<file path="src/rtl/path_replayer.sv">
// path_replayer: replays 2-bit move codes from the maze solver into absolute
// X/Y positions on a 16x16 grid. A small FIFO decouples the move source from
// the position consumer; wall-wrap and path completion are flagged as levels.
// Optional build macro: PATH_REPLAY_GOAL_CHECK_EN (the final move must land
// on (15,15), otherwise the path ends in error instead of done).
module path_replayer #(
    parameter int DEPTH = 4,
    parameter int CW    = 8
) (
    input  logic          cl,
    input  logic          rst,
    input  logic          start,
    input  logic          mv_valid,
    input  logic [1:0]    mv_data,
    input  logic          mv_last,
    output logic          mv_ready,
    output logic          pos_valid,
    input  logic          pos_ready,
    output logic [3:0]    x_out,
    output logic [3:0]    y_out,
    output logic [CW-1:0] steps,
    output logic          done,
    output logic          err
);

    localparam int PTR_W = $clog2(DEPTH);
    localparam int CNT_W = PTR_W + 1;
    localparam logic [CNT_W-1:0] FULL_CNT = CNT_W'(DEPTH);

    typedef enum logic [1:0] {S_IDLE, S_RUN, S_DONE, S_ERR} state_t;

    state_t state_reg, state_next;

    // FIFO entries hold {last, code}
    logic [2:0]       fifo_mem [DEPTH];
    logic [PTR_W-1:0] wr_ptr_reg, rd_ptr_reg;
    logic [CNT_W-1:0] count_reg;

    logic [3:0]    x_reg, y_reg;
    logic [CW-1:0] steps_reg;
    logic          pos_valid_reg, done_reg, err_reg;

    logic       push, pop;
    logic       head_last;
    logic [1:0] head_code;
    logic [4:0] x_next5, y_next5;
    logic       wrap, goal_miss;

    assign head_last = fifo_mem[rd_ptr_reg][2];
    assign head_code = fifo_mem[rd_ptr_reg][1:0];

    // Ready depends only on registered state and count, never on the pop
    assign mv_ready = (state_reg == S_RUN) && (count_reg != FULL_CNT);
    assign push     = mv_valid && mv_ready;
    assign pop      = (state_reg == S_RUN) && (count_reg != '0) &&
                      (!pos_valid_reg || pos_ready);

    // Candidate coordinate for the head move; bit 4 flags leaving the grid
    always_comb begin
        x_next5 = {1'b0, x_reg};
        y_next5 = {1'b0, y_reg};
        case (head_code)
            2'b00:   y_next5 = {1'b0, y_reg} - 5'd1;
            2'b01:   x_next5 = {1'b0, x_reg} + 5'd1;
            2'b10:   x_next5 = {1'b0, x_reg} - 5'd1;
            default: y_next5 = {1'b0, y_reg} + 5'd1;
        endcase
    end

    assign wrap = x_next5[4] | y_next5[4];

`ifdef PATH_REPLAY_GOAL_CHECK_EN
    assign goal_miss = head_last && ({x_next5[3:0], y_next5[3:0]} != 8'hFF);
`else
    assign goal_miss = 1'b0;
`endif

    // FIFO storage: one register per entry, written when the write pointer selects it
    generate
        for (genvar gi = 0; gi < DEPTH; gi++) begin : g_fifo
            // Capture the incoming move into this slot
            always_ff @(posedge cl) begin
                if (push && (wr_ptr_reg == PTR_W'(gi))) begin
                    fifo_mem[gi] <= {mv_last, mv_data};
                end
            end
        end
    endgenerate

    // State register
    always_ff @(posedge cl) begin
        if (rst) begin
            state_reg <= S_IDLE;
        end else begin
            state_reg <= state_next;
        end
    end

    // Next-state logic: start restarts from any state; an applied move may terminate the path
    always_comb begin
        state_next = state_reg;
        if (start) begin
            state_next = S_RUN;
        end else if (state_reg == S_RUN && pop) begin
            if (wrap || goal_miss) begin
                state_next = S_ERR;
            end else if (head_last) begin
                state_next = S_DONE;
            end
        end
    end

    // Datapath: FIFO pointers, coordinates, output handshake, counters and flags
    always_ff @(posedge cl) begin
        if (rst || start) begin
            wr_ptr_reg    <= '0;
            rd_ptr_reg    <= '0;
            count_reg     <= '0;
            x_reg         <= '0;
            y_reg         <= '0;
            steps_reg     <= '0;
            pos_valid_reg <= 1'b0;
            done_reg      <= 1'b0;
            err_reg       <= 1'b0;
        end else begin
            if (pos_valid_reg && pos_ready) begin
                pos_valid_reg <= 1'b0;
            end
            if (pop && wrap) begin
                // Leaving the grid: keep coordinates, drop everything queued
                err_reg    <= 1'b1;
                wr_ptr_reg <= '0;
                rd_ptr_reg <= '0;
                count_reg  <= '0;
            end else begin
                if (pop) begin
                    x_reg         <= x_next5[3:0];
                    y_reg         <= y_next5[3:0];
                    pos_valid_reg <= 1'b1;
                    if (steps_reg != '1) begin
                        steps_reg <= steps_reg + 1'b1;
                    end
                    if (goal_miss) begin
                        err_reg <= 1'b1;
                    end else if (head_last) begin
                        done_reg <= 1'b1;
                    end
                end
                if (push) begin
                    wr_ptr_reg <= wr_ptr_reg + 1'b1;
                end
                if (pop) begin
                    rd_ptr_reg <= rd_ptr_reg + 1'b1;
                end
                case ({push, pop})
                    2'b10:   count_reg <= count_reg + 1'b1;
                    2'b01:   count_reg <= count_reg - 1'b1;
                    default: count_reg <= count_reg;
                endcase
            end
        end
    end

    assign pos_valid = pos_valid_reg;
    assign x_out     = x_reg;
    assign y_out     = y_reg;
    assign steps     = steps_reg;
    assign done      = done_reg;
    assign err       = err_reg;

endmodule

</file>
<file path="config.mk">
export PLATFORM = ihp-sg13g2
export DESIGN_NAME = path_replayer
export DESIGN_NICKNAME = d
export VERILOG_FILES = /design/src/rtl/path_replayer.sv
export SDC_FILE = /design/constraint.sdc
export NUM_CORES = 1
export LEC_CHECK = 0
export BUFFER_PORTS_ARGS = -buffer_cell sg13g2_buf_4
export CAP_MARGIN = 25
export CORE_MARGIN = 20
export CORE_UTILIZATION = 45
export CTS_CLUSTER_SIZE = 4
export DETAILED_ROUTE_END_ITERATION = 10
export MAX_ROUTING_LAYER = Metal4
export PLACE_DENSITY = 0.64
export SLEW_MARGIN = 0
export SYNTH_ARGS = -nofsm -noshare
export SYNTH_HDL_FRONTEND = slang
export SYNTH_SLANG_ARGS = --single-unit
export TNS_END_PERCENT = 100
</file>
<file path="constraint.sdc">
create_clock -name cl -period 2.3 [get_ports cl]
set_clock_uncertainty 0.05 [all_clocks]
set_input_delay 0.46 -clock cl [delete_from_list [all_inputs] [get_ports cl]]
set_output_delay 0.46 -clock cl [all_outputs]
set_load 0.01 [all_outputs]
</file>
<file path="ihp-sg13g2_excerpts/config.mk">
# Excerpt of ihp-sg13g2/config.mk
# The design's config.mk overrides what is set with ?=.
export DONT_USE_CELLS += \
sg13g2_lgcp_1 \
sg13g2_sighold \
sg13g2_slgcp_1 \
sg13g2_dfrbp_2
export IO_PLACER_V ?= Metal2
export IO_PLACER_H ?= Metal3
export MIN_ROUTING_LAYER    ?= Metal2
export MAX_ROUTING_LAYER    ?= Metal5
</file>
<file path="ihp-sg13g2_excerpts/tech.lef">
# Excerpt of ihp-sg13g2/lef/sg13g2_tech.lef
LAYER Metal1
  TYPE ROUTING ;
  DIRECTION HORIZONTAL ;
  PITCH 0.42 ;
  WIDTH 0.16 ;
END Metal1
LAYER Metal2
  TYPE ROUTING ;
  DIRECTION VERTICAL ;
  PITCH 0.48 ;
  WIDTH 0.20 ;
END Metal2
LAYER Metal3
  TYPE ROUTING ;
  DIRECTION HORIZONTAL ;
  PITCH 0.42 ;
  WIDTH 0.20 ;
END Metal3
LAYER Metal4
  TYPE ROUTING ;
  DIRECTION VERTICAL ;
  PITCH 0.48 ;
  WIDTH 0.20 ;
END Metal4
LAYER Metal5
  TYPE ROUTING ;
  DIRECTION HORIZONTAL ;
  PITCH 0.42 ;
  WIDTH 0.20 ;
END Metal5
# Excerpt of ihp-sg13g2/lef/sg13g2_stdcell.lef
SITE CoreSite
  CLASS CORE ;
  SIZE 0.48 BY 3.78 ;
END CoreSite
</file>
<file path="ihp-sg13g2_excerpts/setRC.tcl">
# Excerpt of ihp-sg13g2/setRC.tcl
# Resistance in kohm and capacitance in pF, per um of wire. Final timing uses extracted values instead.
set_layer_rc -layer Metal2 -resistance 2.53519E-03 -capacitance 1.69121E-04
set_layer_rc -layer Metal3 -resistance 1.54329E-03 -capacitance 1.82832E-04
set_layer_rc -layer Metal4 -resistance 6.31424E-04 -capacitance 1.66454E-04
set_layer_rc -layer Metal5 -resistance 6.84051E-04 -capacitance 8.57431E-05
set_wire_rc -signal -resistance 2.07259E-03 -capacitance 1.73072E-04
set_wire_rc -clock -resistance 2.48603E-03 -capacitance 1.44812E-04
</file>
<file path="ihp-sg13g2_excerpts/cells.lib">
/* Excerpt of the cell library that the flow read, with its values unchanged. It holds, for a
   selection of cell families, the type with the most total area after synthesis (run 1). Some cells
   of the worst setup path after layout (run 1) are included. Some of that path's arcs have their
   delay table, with only the index points near the path's slews and loads. Of an arc's conditions,
   only those that set its delay on the path are kept. The other tables are samples, cut to their
   first index points. Everything else is left out. */
/* ihp-sg13g2/lib/sg13g2_stdcell_typ_1p20V_25C.lib */
library (sg13g2_stdcell_typ_1p20V_25C) {
  delay_model : table_lookup;
  capacitive_load_unit (1,pf);
  leakage_power_unit : "1pW";
  time_unit : "1ns";
  voltage_unit : "1V";
  input_threshold_pct_fall : 50;
  input_threshold_pct_rise : 50;
  nom_temperature : 25;
  nom_voltage : 1.2;
  output_threshold_pct_fall : 50;
  output_threshold_pct_rise : 50;
  slew_lower_threshold_pct_fall : 20;
  slew_lower_threshold_pct_rise : 20;
  slew_upper_threshold_pct_fall : 80;
  slew_upper_threshold_pct_rise : 80;
  operating_conditions (sg13g2_stdcell_typ_1p20V_25C) {
    process : 1;
    temperature : 25;
    voltage : 1.2;
  }
  lu_table_template (TIMING_DELAY_7x7ds1) {
    variable_1 : input_net_transition;
    variable_2 : total_output_net_capacitance;
  }
  power_lut_template (passive_POWER_7x1ds1) {
    variable_1 : input_transition_time;
  }
  cell (sg13g2_and2_1) {
    area : 9.072;
    cell_leakage_power : 137.61;
    pin (X) {
      direction : "output";
      function : "(A*B)";
    }
    pin (A) {
      direction : "input";
      capacitance : 0.00254256;
    }
    pin (B) {
      direction : "input";
      capacitance : 0.00253612;
    }
  }
  cell (sg13g2_and3_1) {
    area : 12.7008;
    pin (X) {
      direction : "output";
      function : "(A*B*C)";
      timing () {
        related_pin : "A";
        timing_sense : positive_unate;
        timing_type : combinational;
        cell_rise (TIMING_DELAY_7x7ds1) {
          index_1 ("0.174, 0.3294");
          index_2 ("0.001, 0.0234");
          values ( \
            "0.144849, 0.222502", \
            "0.178454, 0.258423" \
          );
        }
      }
    }
    pin (A) {
      direction : "input";
      capacitance : 0.00253572;
    }
    pin (B) {
      direction : "input";
      capacitance : 0.00251441;
    }
    pin (C) {
      direction : "input";
      capacitance : 0.00252248;
    }
  }
  cell (sg13g2_dfrbpq_1) {
    area : 48.9888;
    cell_leakage_power : 510.516;
    pin (Q) {
      direction : "output";
      function : "IQ";
      timing () {
        related_pin : "CLK";
        timing_sense : non_unate;
        timing_type : rising_edge;
        cell_rise (TIMING_DELAY_7x7ds1) {
          index_1 ("0.0186, 0.0966, 0.174");
          index_2 ("0.0234, 0.039, 0.0648");
          values ( \
            "0.221556, 0.264872, 0.336742", \
            "0.259702, 0.303134, 0.374646", \
            "0.28525, 0.328671, 0.400172" \
          );
        }
      }
    }
    pin (CLK) {
      direction : "input";
      capacitance : 0.00276968;
      internal_power () {
        rise_power (passive_POWER_7x1ds1) {
          index_1 ("0.0186, 0.0966, 0.174");
          values ( \
            "0.0110468, 0.0106605, 0.0106869" \
          );
        }
      }
    }
    pin (D) {
      direction : "input";
      capacitance : 0.00141962;
    }
    pin (RESET_B) {
      direction : "input";
      capacitance : 0.00508666;
    }
    ff (IQ,IQN) {
      clear : "RESET_B'";
      clocked_on : "CLK";
      next_state : "D";
    }
  }
  cell (sg13g2_mux2_1) {
    area : 18.144;
    cell_leakage_power : 246.339;
    pin (X) {
      direction : "output";
      function : "(!S*A0)+(S*A1)";
      timing () {
        related_pin : "S";
        timing_sense : negative_unate;
        timing_type : combinational;
        when : "(A0 * !A1)";
        cell_fall (TIMING_DELAY_7x7ds1) {
          index_1 ("0.0186, 0.0966");
          index_2 ("0.001, 0.0234");
          values ( \
            "0.138607, 0.204684", \
            "0.171992, 0.237997" \
          );
        }
      }
    }
    pin (A0) {
      direction : "input";
      capacitance : 0.00278055;
    }
    pin (A1) {
      direction : "input";
      capacitance : 0.00288461;
    }
    pin (S) {
      direction : "input";
      capacitance : 0.00505031;
    }
  }
  cell (sg13g2_nand3_1) {
    area : 9.072;
    cell_leakage_power : 87.1848;
    pin (Y) {
      direction : "output";
      function : "!(A*B*C)";
    }
    pin (A) {
      direction : "input";
      capacitance : 0.00287977;
    }
    pin (B) {
      direction : "input";
      capacitance : 0.00300949;
    }
    pin (C) {
      direction : "input";
      capacitance : 0.00297917;
    }
  }
  cell (sg13g2_nand4_1) {
    area : 10.8864;
    pin (Y) {
      direction : "output";
      function : "!(A*B*C*D)";
      timing () {
        related_pin : "C";
        timing_sense : negative_unate;
        timing_type : combinational;
        cell_fall (TIMING_DELAY_7x7ds1) {
          index_1 ("0.0186, 0.0966");
          index_2 ("0.001, 0.0234");
          values ( \
            "0.0791897, 0.257114", \
            "0.10484, 0.287102" \
          );
        }
      }
    }
    pin (A) {
      direction : "input";
      capacitance : 0.00287103;
    }
    pin (B) {
      direction : "input";
      capacitance : 0.00301034;
    }
    pin (C) {
      direction : "input";
      capacitance : 0.00302907;
    }
    pin (D) {
      direction : "input";
      capacitance : 0.00299934;
    }
  }
  cell (sg13g2_nor2_1) {
    area : 7.2576;
    cell_leakage_power : 82.9235;
    pin (Y) {
      direction : "output";
      function : "!(A+B)";
    }
    pin (A) {
      direction : "input";
      capacitance : 0.00304068;
    }
    pin (B) {
      direction : "input";
      capacitance : 0.00291906;
    }
  }
}
</file>
# ---- Use of the excerpt's cells after synthesis (run 1)
# cell_type n total_area_um2
set synth_cell_usage {}
lappend synth_cell_usage {dfrbpq_1 42 2057.5}
lappend synth_cell_usage {mux2_1 21 381.0}
lappend synth_cell_usage {and2_1 22 199.6}
lappend synth_cell_usage {nor2_1 26 188.7}
lappend synth_cell_usage {nand3_1 17 154.2}
lappend synth_cell_usage {nand4_1 7 76.2}
lappend synth_cell_usage {and3_1 4 50.8}
lappend synth_cell_usage {{other types (27)} 121 1271.6}
lappend synth_cell_usage {total 260 4379.7}

# ---- Slew, load and delay along the final worst setup path (run 1)
# Extracted parasitics: loads include the wires, and delays are computed at the effective capacitance, not at the whole load.
dict set report layout_launch {
  path_kind {register -> register}
  launch_clock_arrival_ns 0.2239
}
# cell_type pins edge_in_out input_wire_delay_ns in_slew_ns fanout load_cap_pF arc_delay_ns out_arrival_ns
set layout_arcs {}
lappend layout_arcs {dfrbpq_1 CLK->Q rise->rise 0.0000 0.0429 7 0.0419 0.2842 0.5082}
lappend layout_arcs {and3_1 A->X rise->rise 0.0008 0.1746 2 0.0076 0.1677 0.6766}
lappend layout_arcs {and2_1 B->X rise->rise 0.0000 0.0512 1 0.0042 0.0936 0.7703}
lappend layout_arcs {a21o_1 B1->X rise->rise 0.0000 0.0322 3 0.0182 0.1096 0.8799}
lappend layout_arcs {nand4_1 C->Y rise->fall 0.0003 0.0857 4 0.0180 0.2385 1.1187}
lappend layout_arcs {buf_1 A->X fall->fall 0.0002 0.2240 7 0.0281 0.1838 1.3027}
lappend layout_arcs {nand4_1 B->Y fall->rise 0.0005 0.0949 1 0.0066 0.0789 1.3822}
lappend layout_arcs {mux2_1 S->X rise->fall 0.0001 0.0667 1 0.0018 0.1616 1.5438}
dict set report layout_path_end {
  arrival_ns 1.5438
  required_time_ns 2.3628
  path_slack_ns 0.8190
}

==> results.md, run 1 <==
- CTS Buffer Depth: 2
- Count of buffers from port buffering: 27
- Outcome: completed
- Worst Path Max Fanout: 7
- Peak VDD IR: 3800 uV
- Clock Sinks: 42
- Cts repair resizes: 0
- First-pass GRT wire length: 11,600 um
- Final setup vio count: 0
- Clock transition at path regs: 40 ps
- Post-synthesis sequential area ratio: 47.0%
- Clock root buffer: buf_4
- Cell accounting for the most synthesized area: dfrbpq_1
- PD cells: 288 nW/um^2
- CP required: 2360 ps
- RSZ-0062 raised after global routing: no
- Die Wd: 139 um
- Synth cell count leaders: dfrbpq_1 (42), nor2_1 (26), and2_1 (22)
- Cells after Synth: 260
- Crit path capture type: flop
- Final period utilization: 64.4%
- Drt first-iter violations: 131
- Core area: 9300 sq um
- Vias: 1,887
- I/O pins: 28
- Final min period: 1480 ps
- Worst EP arrival: 1540 ps
- Initial antenna violation count: 0
- Initial Util: 47.1%
- Leak Pwr: 282 nW
- Synth Cell Area: 4380 sq um
- Hold_buf cts: 0
- Min-delay worst type: reg2reg
- Non-filler cells in the finished layout: 342
- HPWL after DPL: 5600 um
- Largest register FFs: 12
- DR pass1 iterations: 4
- Final wirelength: 7200 um
- DRC Markers: 0
- Final net count: 346
- Power Total: 1.49 mW
- Startpoint Class: flop
- Yosys reg bits: 42
- GRT Util Overall: 7.40%
- Die area: 19,200 sq um
- Tap Count: 0
- Max Cap Viol: 0
- Most common cell in the netlist: dfrbpq_1
- Worst Path Class, Setup: reg2reg
- Fraction of layout cells with a size suffix above 1: 14.0%
- WL/cell: 21.1 um
- Synth Flop Type: dfrbpq_1
- Final Max Tran Viols: 0
- Avg Cell Area, Syn: 16.8 sq um
- Fmax: 675 MHz
- Cts bufs inserted: 9
- Final Wtd Congestion: 0.614
- Die Ht: 139 um
- # diodes: 0
- Final hold violation count: 0
- Postcts setup bufs: 0
- Remaining antenna violation count: 0
- Vias per cell: 5.52
- Largest net degree at the start of global routing: 9
- Area grow syn2layout: 17.9%
- Later-pin clock latency in the skew report: 230 ps
- CTS tree: built
- Ranking of synthesized cells by area: dfrbpq_1 (47%), mux2_1 (8.7%), and2_1 (4.6%)
- Dpl cells: 327
- Max-fanout violation count: 0
- Worst-Margin Slew: 301 ps
- Slew headroom: 88.0%
- Setup TNS: 0 ps
- YS warnings: 1
- Vias in the first global route: 1,945
- Total grt overflow: 0
- Rows: 25
- # H-tree levels: 3
- Library cells used by synthesis: 34
- Final core utilization: 55.5%
- Post-synth top area share: 47.0%
-- path summary, 6_finish.rpt --
| path | startpoint | endpoint | slack, ps | depth (start not counted) |
|---|---|---|---|---|
| hold / removal | state_reg[1] | state_reg[1] | 250 | 2 |
| setup reg to reg | x_out[0] | steps[3] | 820 | 7 |
| hold reg to reg | state_reg[1] | state_reg[1] | 250 | 2 |
| setup / recovery | x_out[0] | steps[3] | 820 | 7 |
-- routing by layer --
| layer | wire length (um) | global-route usage, % | share of wire (%) |
|---|---|---|---|
| Metal2 | 3910 | 13.3 | 54 |
| Metal3 | 3190 | 8.52 | 44 |
| Metal4 | 99 | 0 | 1.4 |
| Metal5 | 0 | - | 0 |
-- power by group --
part           internal [mW]  switching, mW
Combinational         0.0588         0.0789
Clock                  0.152          0.170
Sequential              1.02         0.0131
-- cell usage in the layout, fill, tap and decap left out, types with 2 or more instances in the layout --
cell type,instances
nor2b_2,2
a21o_2,3
buf_1,11
nand3_1,17
xnor2_1,6
and2_1,22
a21oi_1,15
nor2b_1,9
and3_1,4
nand4_1,7
nand3b_1,2
nor4_1,3
nor3_2,2
mux2_1,21
tiehi,42
nor2_1,26
nand2b_1,7
and4_1,5
nand2_1,14
a22oi_1,8
dfrbpq_1,42
nor3_1,5
a21oi_2,3
inv_1,14
o21ai_1,10
buf_4,36
-- stage by stage --
stage | hold slack, ps | worst slack (ps) | area [sq um]
finish | 254 | 819 | 5160
global route | 281 | 693 | 5160
CTS | 260 | 796 | 5160
detailed placement | 246 | 740 | 5000
global placement | 237 | 759 | 5000
floorplan | 218 | 1050 | 4680
-- final cells by class --
| class | count | area [sq um] |
|---|---|---|
| Inverter | 8 | 43.5 |
| Clock buffer | 9 | 131 |
| Tie cell | 42 | 305 |
| Sequential cell | 42 | 2060 |
| Clock inverter | 6 | 32.7 |
| Timing Repair Buffer | 38 | 472 |
| Multi-Input combinational cell | 197 | 2120 |
| Fill cell | 523 | 4140 |
-- worst max-delay path, stage by stage (launching register included) --
cell      delay, ps
dfrbpq_1        280
and3_1          170
and2_1           90
a21o_1          110
nand4_1         240
buf_1           180
nand4_1          80
mux2_1          160
-- logic make-up (layout without fill, tap and decap cells) --
kind of cell / Yosys count / in the layout / synth area share [%]
AND/OR/NAND/NOR: 128 / 128 / 27.1
buffers and inverters: 20 / 61 / 4.43
multiplexers: 22 / 22 / 9.57
AO/OA/AOI/OAI: 40 / 40 / 9.44
flip-flops: 42 / 42 / 47.0
XOR/XNOR: 7 / 7 / 2.32
other: 1 / 42 / 0.166
Note: power is estimated with default switching activity, not from simulation.
==> inputs of run 2 (changes only) <==
Settings changed: ABC_AREA set to 1.
Clock period 2.3 ns to 1.4 ns, I/O delays scaled along.
==> results.md, run 2 <==
- Outcome: finished, violations left
- Failing checks: negative setup slack
- NetSw: 0.533 mW (+100%)
- Fraction of layout cells with a size suffix above 1: 24.6% (+11 points)
- Count of buffers from port buffering: 27 (unchanged)
- Later-pin clock latency in the skew report: 240 ps (about the same)
- FILL cells: 465 (-11%)
- Max-fanout violation count: 0 (unchanged)
- Crit path capture type: flop
- Part of the power in registers: 63.5% (-5.6 points)
- Vias per cell: 4.85 (-12%)
- Gate power share: 15.9% (+6.6 points)
- Final core utilization: 65.4% (+9.9 points)
- First-pass GRT wire length: 12,100 um (+3.6%)
- Post-Place Cell Area: 5150 sq um (+3.1%)
- PD cells: 470 nW/um^2 (+63%)
- Rows: 24 (-4.0%)
- YS warnings: 1 (unchanged)
- Yosys reg bits: 42 (unchanged)
- Clock transition at path regs: 50 ps (about the same)
- Remaining antenna violation count: 0 (unchanged)
- Cts bufs inserted: 9 (unchanged)
- Post-synth top area share: 49.5% (+2.5 points)
- Ranking of synthesized cells by area: dfrbpq_1 (49%), nand2_1 (9.8%), nor2_1 (5.2%)
- Area grow syn2layout: 36.3%
- Min-delay worst type: in2reg
- DRC Markers: 0 (unchanged)
- Slew headroom: 90.8% (+2.8 points)
- Cells after Synth: 283 (+8.8%)
- Worst EP arrival: 1550 ps (about the same)
- Final Max Tran Viols: 0 (unchanged)
- Crit path max-delay cell type: dfrbpq_2
- Initial Util: 48.0% (+0.87 points)
- Share of total power in the clock network: 20.6% (-1.0 points)
- Worst Path Class, Setup: reg2reg
- Internal: 2.13 mW (+74%)
- Final Wtd Congestion: 0.601 (-2.0%)
- Leak Pwr: 213 nW (-24%)
- Final setup vio count: 27 (+27)
- WHS: 118 ps (-136 ps)
- RSZ-0062 raised after global routing: yes
- Die Ht: 136 um (-1.8%)
- Largest register FFs: 12 (unchanged)
- I/O pins: 28 (unchanged)
- Metal4 wire length: 163 um (+65%)
- Final hold violation count: 0 (unchanged)
- HPWL after DPL: 5460 um (-2.6%)
- Commonest non-fill, non-tap cell in the layout: buf_1
- Fmax: 676 MHz (+0.16%)
- GRT Util Overall: 8.26% (+0.86 points)
- Worst-Margin Slew: 230 ps (-70.9 ps)
- Post-synthesis sequential area ratio: 49.5% (+2.5 points)
- Peak VDD IR: 10,600 uV (+180%)
- CTS tree: built
- Metal3 WL: 3290 um (+3.1%)
- Finished Cell Area: 5670 sq um (+9.8%)
- Length of routed wiring on Metal2: 4020 um (+2.8%)
- Max Cap Viol: 0 (unchanged)
- WL/cell: 17.5 um (-17%)
- Drt first-iter violations: 114 (-13%)
- Largest net degree at the start of global routing: 9 (unchanged)
- Final wirelength: 7470 um (+3.8%)
- Hold_buf cts: 0 (unchanged)
- Slowest Stage Delay on Critical Path: 240 ps (-40 ps)
- Most common cell in the netlist: nand2_1
- PnR worst setup slack: -78.7 ps (-898 ps)
- CP required: 1470 ps (-890 ps)
- Setup TNS: -1250 ps (-1250 ps)
- Vias in the first global route: 2,105 (+8.2%)
- Tap Count: 0 (unchanged)
- Multi-input logic area: 2010 sq um (-5.1%)
- Initial antenna violation count: 0 (unchanged)
- Top Metal Used: Metal4
- Final period utilization: 106% (+41 points)
- Final min period: 1480 ps (-2.31 ps)
- Critical Path Most Common Cell: nor2_1
- CTS Buffer Depth: 2 (unchanged)
- DR pass1 iterations: 4 (unchanged)
- Synth Cell Area: 4160 sq um (-5.1%)
- Final net count: 430 (+24%)
- Cell Chain, Critical Path: inv_8 -> nand2_2 -> nor2b_2 -> nor2_2 -> nand2_2 -> xnor2_1 -> buf_1 -> nand3_1 -> nor2_1 -> nand2_1 -> nand3_1 -> buf_4 -> nor2b_1 -> nor2_1 -> nor2_1
- Commonest cells after routing, fill and taps aside: buf_1 (55), nand2_1 (43), tiehi (42), dfrbpq_1 (40), buf_4 (38)
- Die Wd: 136 um (-1.8%)
- Cell accounting for the most synthesized area: dfrbpq_1
- Synth cell count leaders: nand2_1 (56), dfrbpq_1 (42), nor2_1 (30)
- Clock root buffer: buf_4
- Switching part of the total: 20.0% (+2.5 points)
- Library cells used by synthesis: 23 (-32%)
- Die area: 18,500 sq um (-3.6%)
- # diodes: 0 (unchanged)
- Storage element area: 2060 sq um (+0.18%)
- Synth Flop Type: dfrbpq_1
- Vias: 2,073 (+9.9%)
- Startpoint Class: flop
- Worst Path Max Fanout: 6 (-1)
- Core area: 8670 sq um (-6.8%)
- # H-tree levels: 3 (unchanged)
- Total grt overflow: 0 (unchanged)
- Clock Sinks: 42 (unchanged)
- Avg Cell Area, Syn: 14.7 sq um (-13%)
==> run 2: per-stage QoR <==
| stage | power, mW | worst slack [ps] | cells |
|---|---|---|---|
| global route | 2.78 | -218 | 427 |
| CTS | 2.67 | -82.1 | 424 |
| global placement | 2.06 | -56.2 | 391 |
| floorplan | 1.96 | 54.4 | 324 |
| finish | 2.66 | -78.7 | 427 |
| detailed placement | 2.07 | -80.9 | 391 |
==> run 2: logic make-up after synthesis <==
| logic type | Yosys count | share of synthesized area (%) |
|---|---|---|
| xor gates and xnor gates | 17 | 5.94 |
| and+or+nand+nor | 141 | 27.9 |
| other | 1 | 0.175 |
| buffers and inverters | 32 | 5.15 |
| DFF | 42 | 49.5 |
| AOI/OAI and AO/OA | 50 | 11.3 |
==> run 2: routing by layer <==
layer | vias up | GRT usage (%)
Metal5 | - | -
Metal4 | 0 | 0
Metal3 | 33 | 9.74
Metal2 | 855 | 14.6
Metal1 | 1185 | -
==> run 2: repair_timing <==
item	CTS	global route
gates resized for setup	32	9
gates cloned	0	0
hold endpoints to repair	0	0
setup endpoints to repair	30	30
pin swaps	15	16
setup buffers	18	5
==> run 2: critical path, delay by kind of cell (launching register included) <==
family | cells | cell delay, ps
XOR/XNOR | 1 | 120
buffers and inverters | 3 | 260
AND/OR/NAND/NOR | 11 | 730
flip-flops | 1 | 240
==> run 2: path summary, 6_finish.rpt <==
kind,startpoint,endpoint,slack (ps),depth (start not counted)
worst max-delay path,flop,steps[1],-80,15
worst min-delay path,rst,state_reg[0],120,2
worst max register to register,flop,steps[1],-80,15
worst min register to register,done,done,240,2
==> run 2: cell type report <==
cell class | instances | area share [%]
sequential | 42 | 36.4
multi-input combinational | 208 | 35.5
timing repair buffer | 90 | 16.5
tie | 42 | 5.38
inverter | 29 | 3.23
clock buffer | 10 | 2.43
clock inverter | 6 | 0.576
==> run 2: power groups by stage <==
stage,registers [mW],clock network [mW],logic (mW)
final,1.69,0.549,0.422
after global routing,1.69,0.622,0.469
after CTS,1.69,0.566,0.412
after detailed placement,1.71,0,0.357
after global placement,1.71,0,0.351
after floorplan,1.71,0,0.251
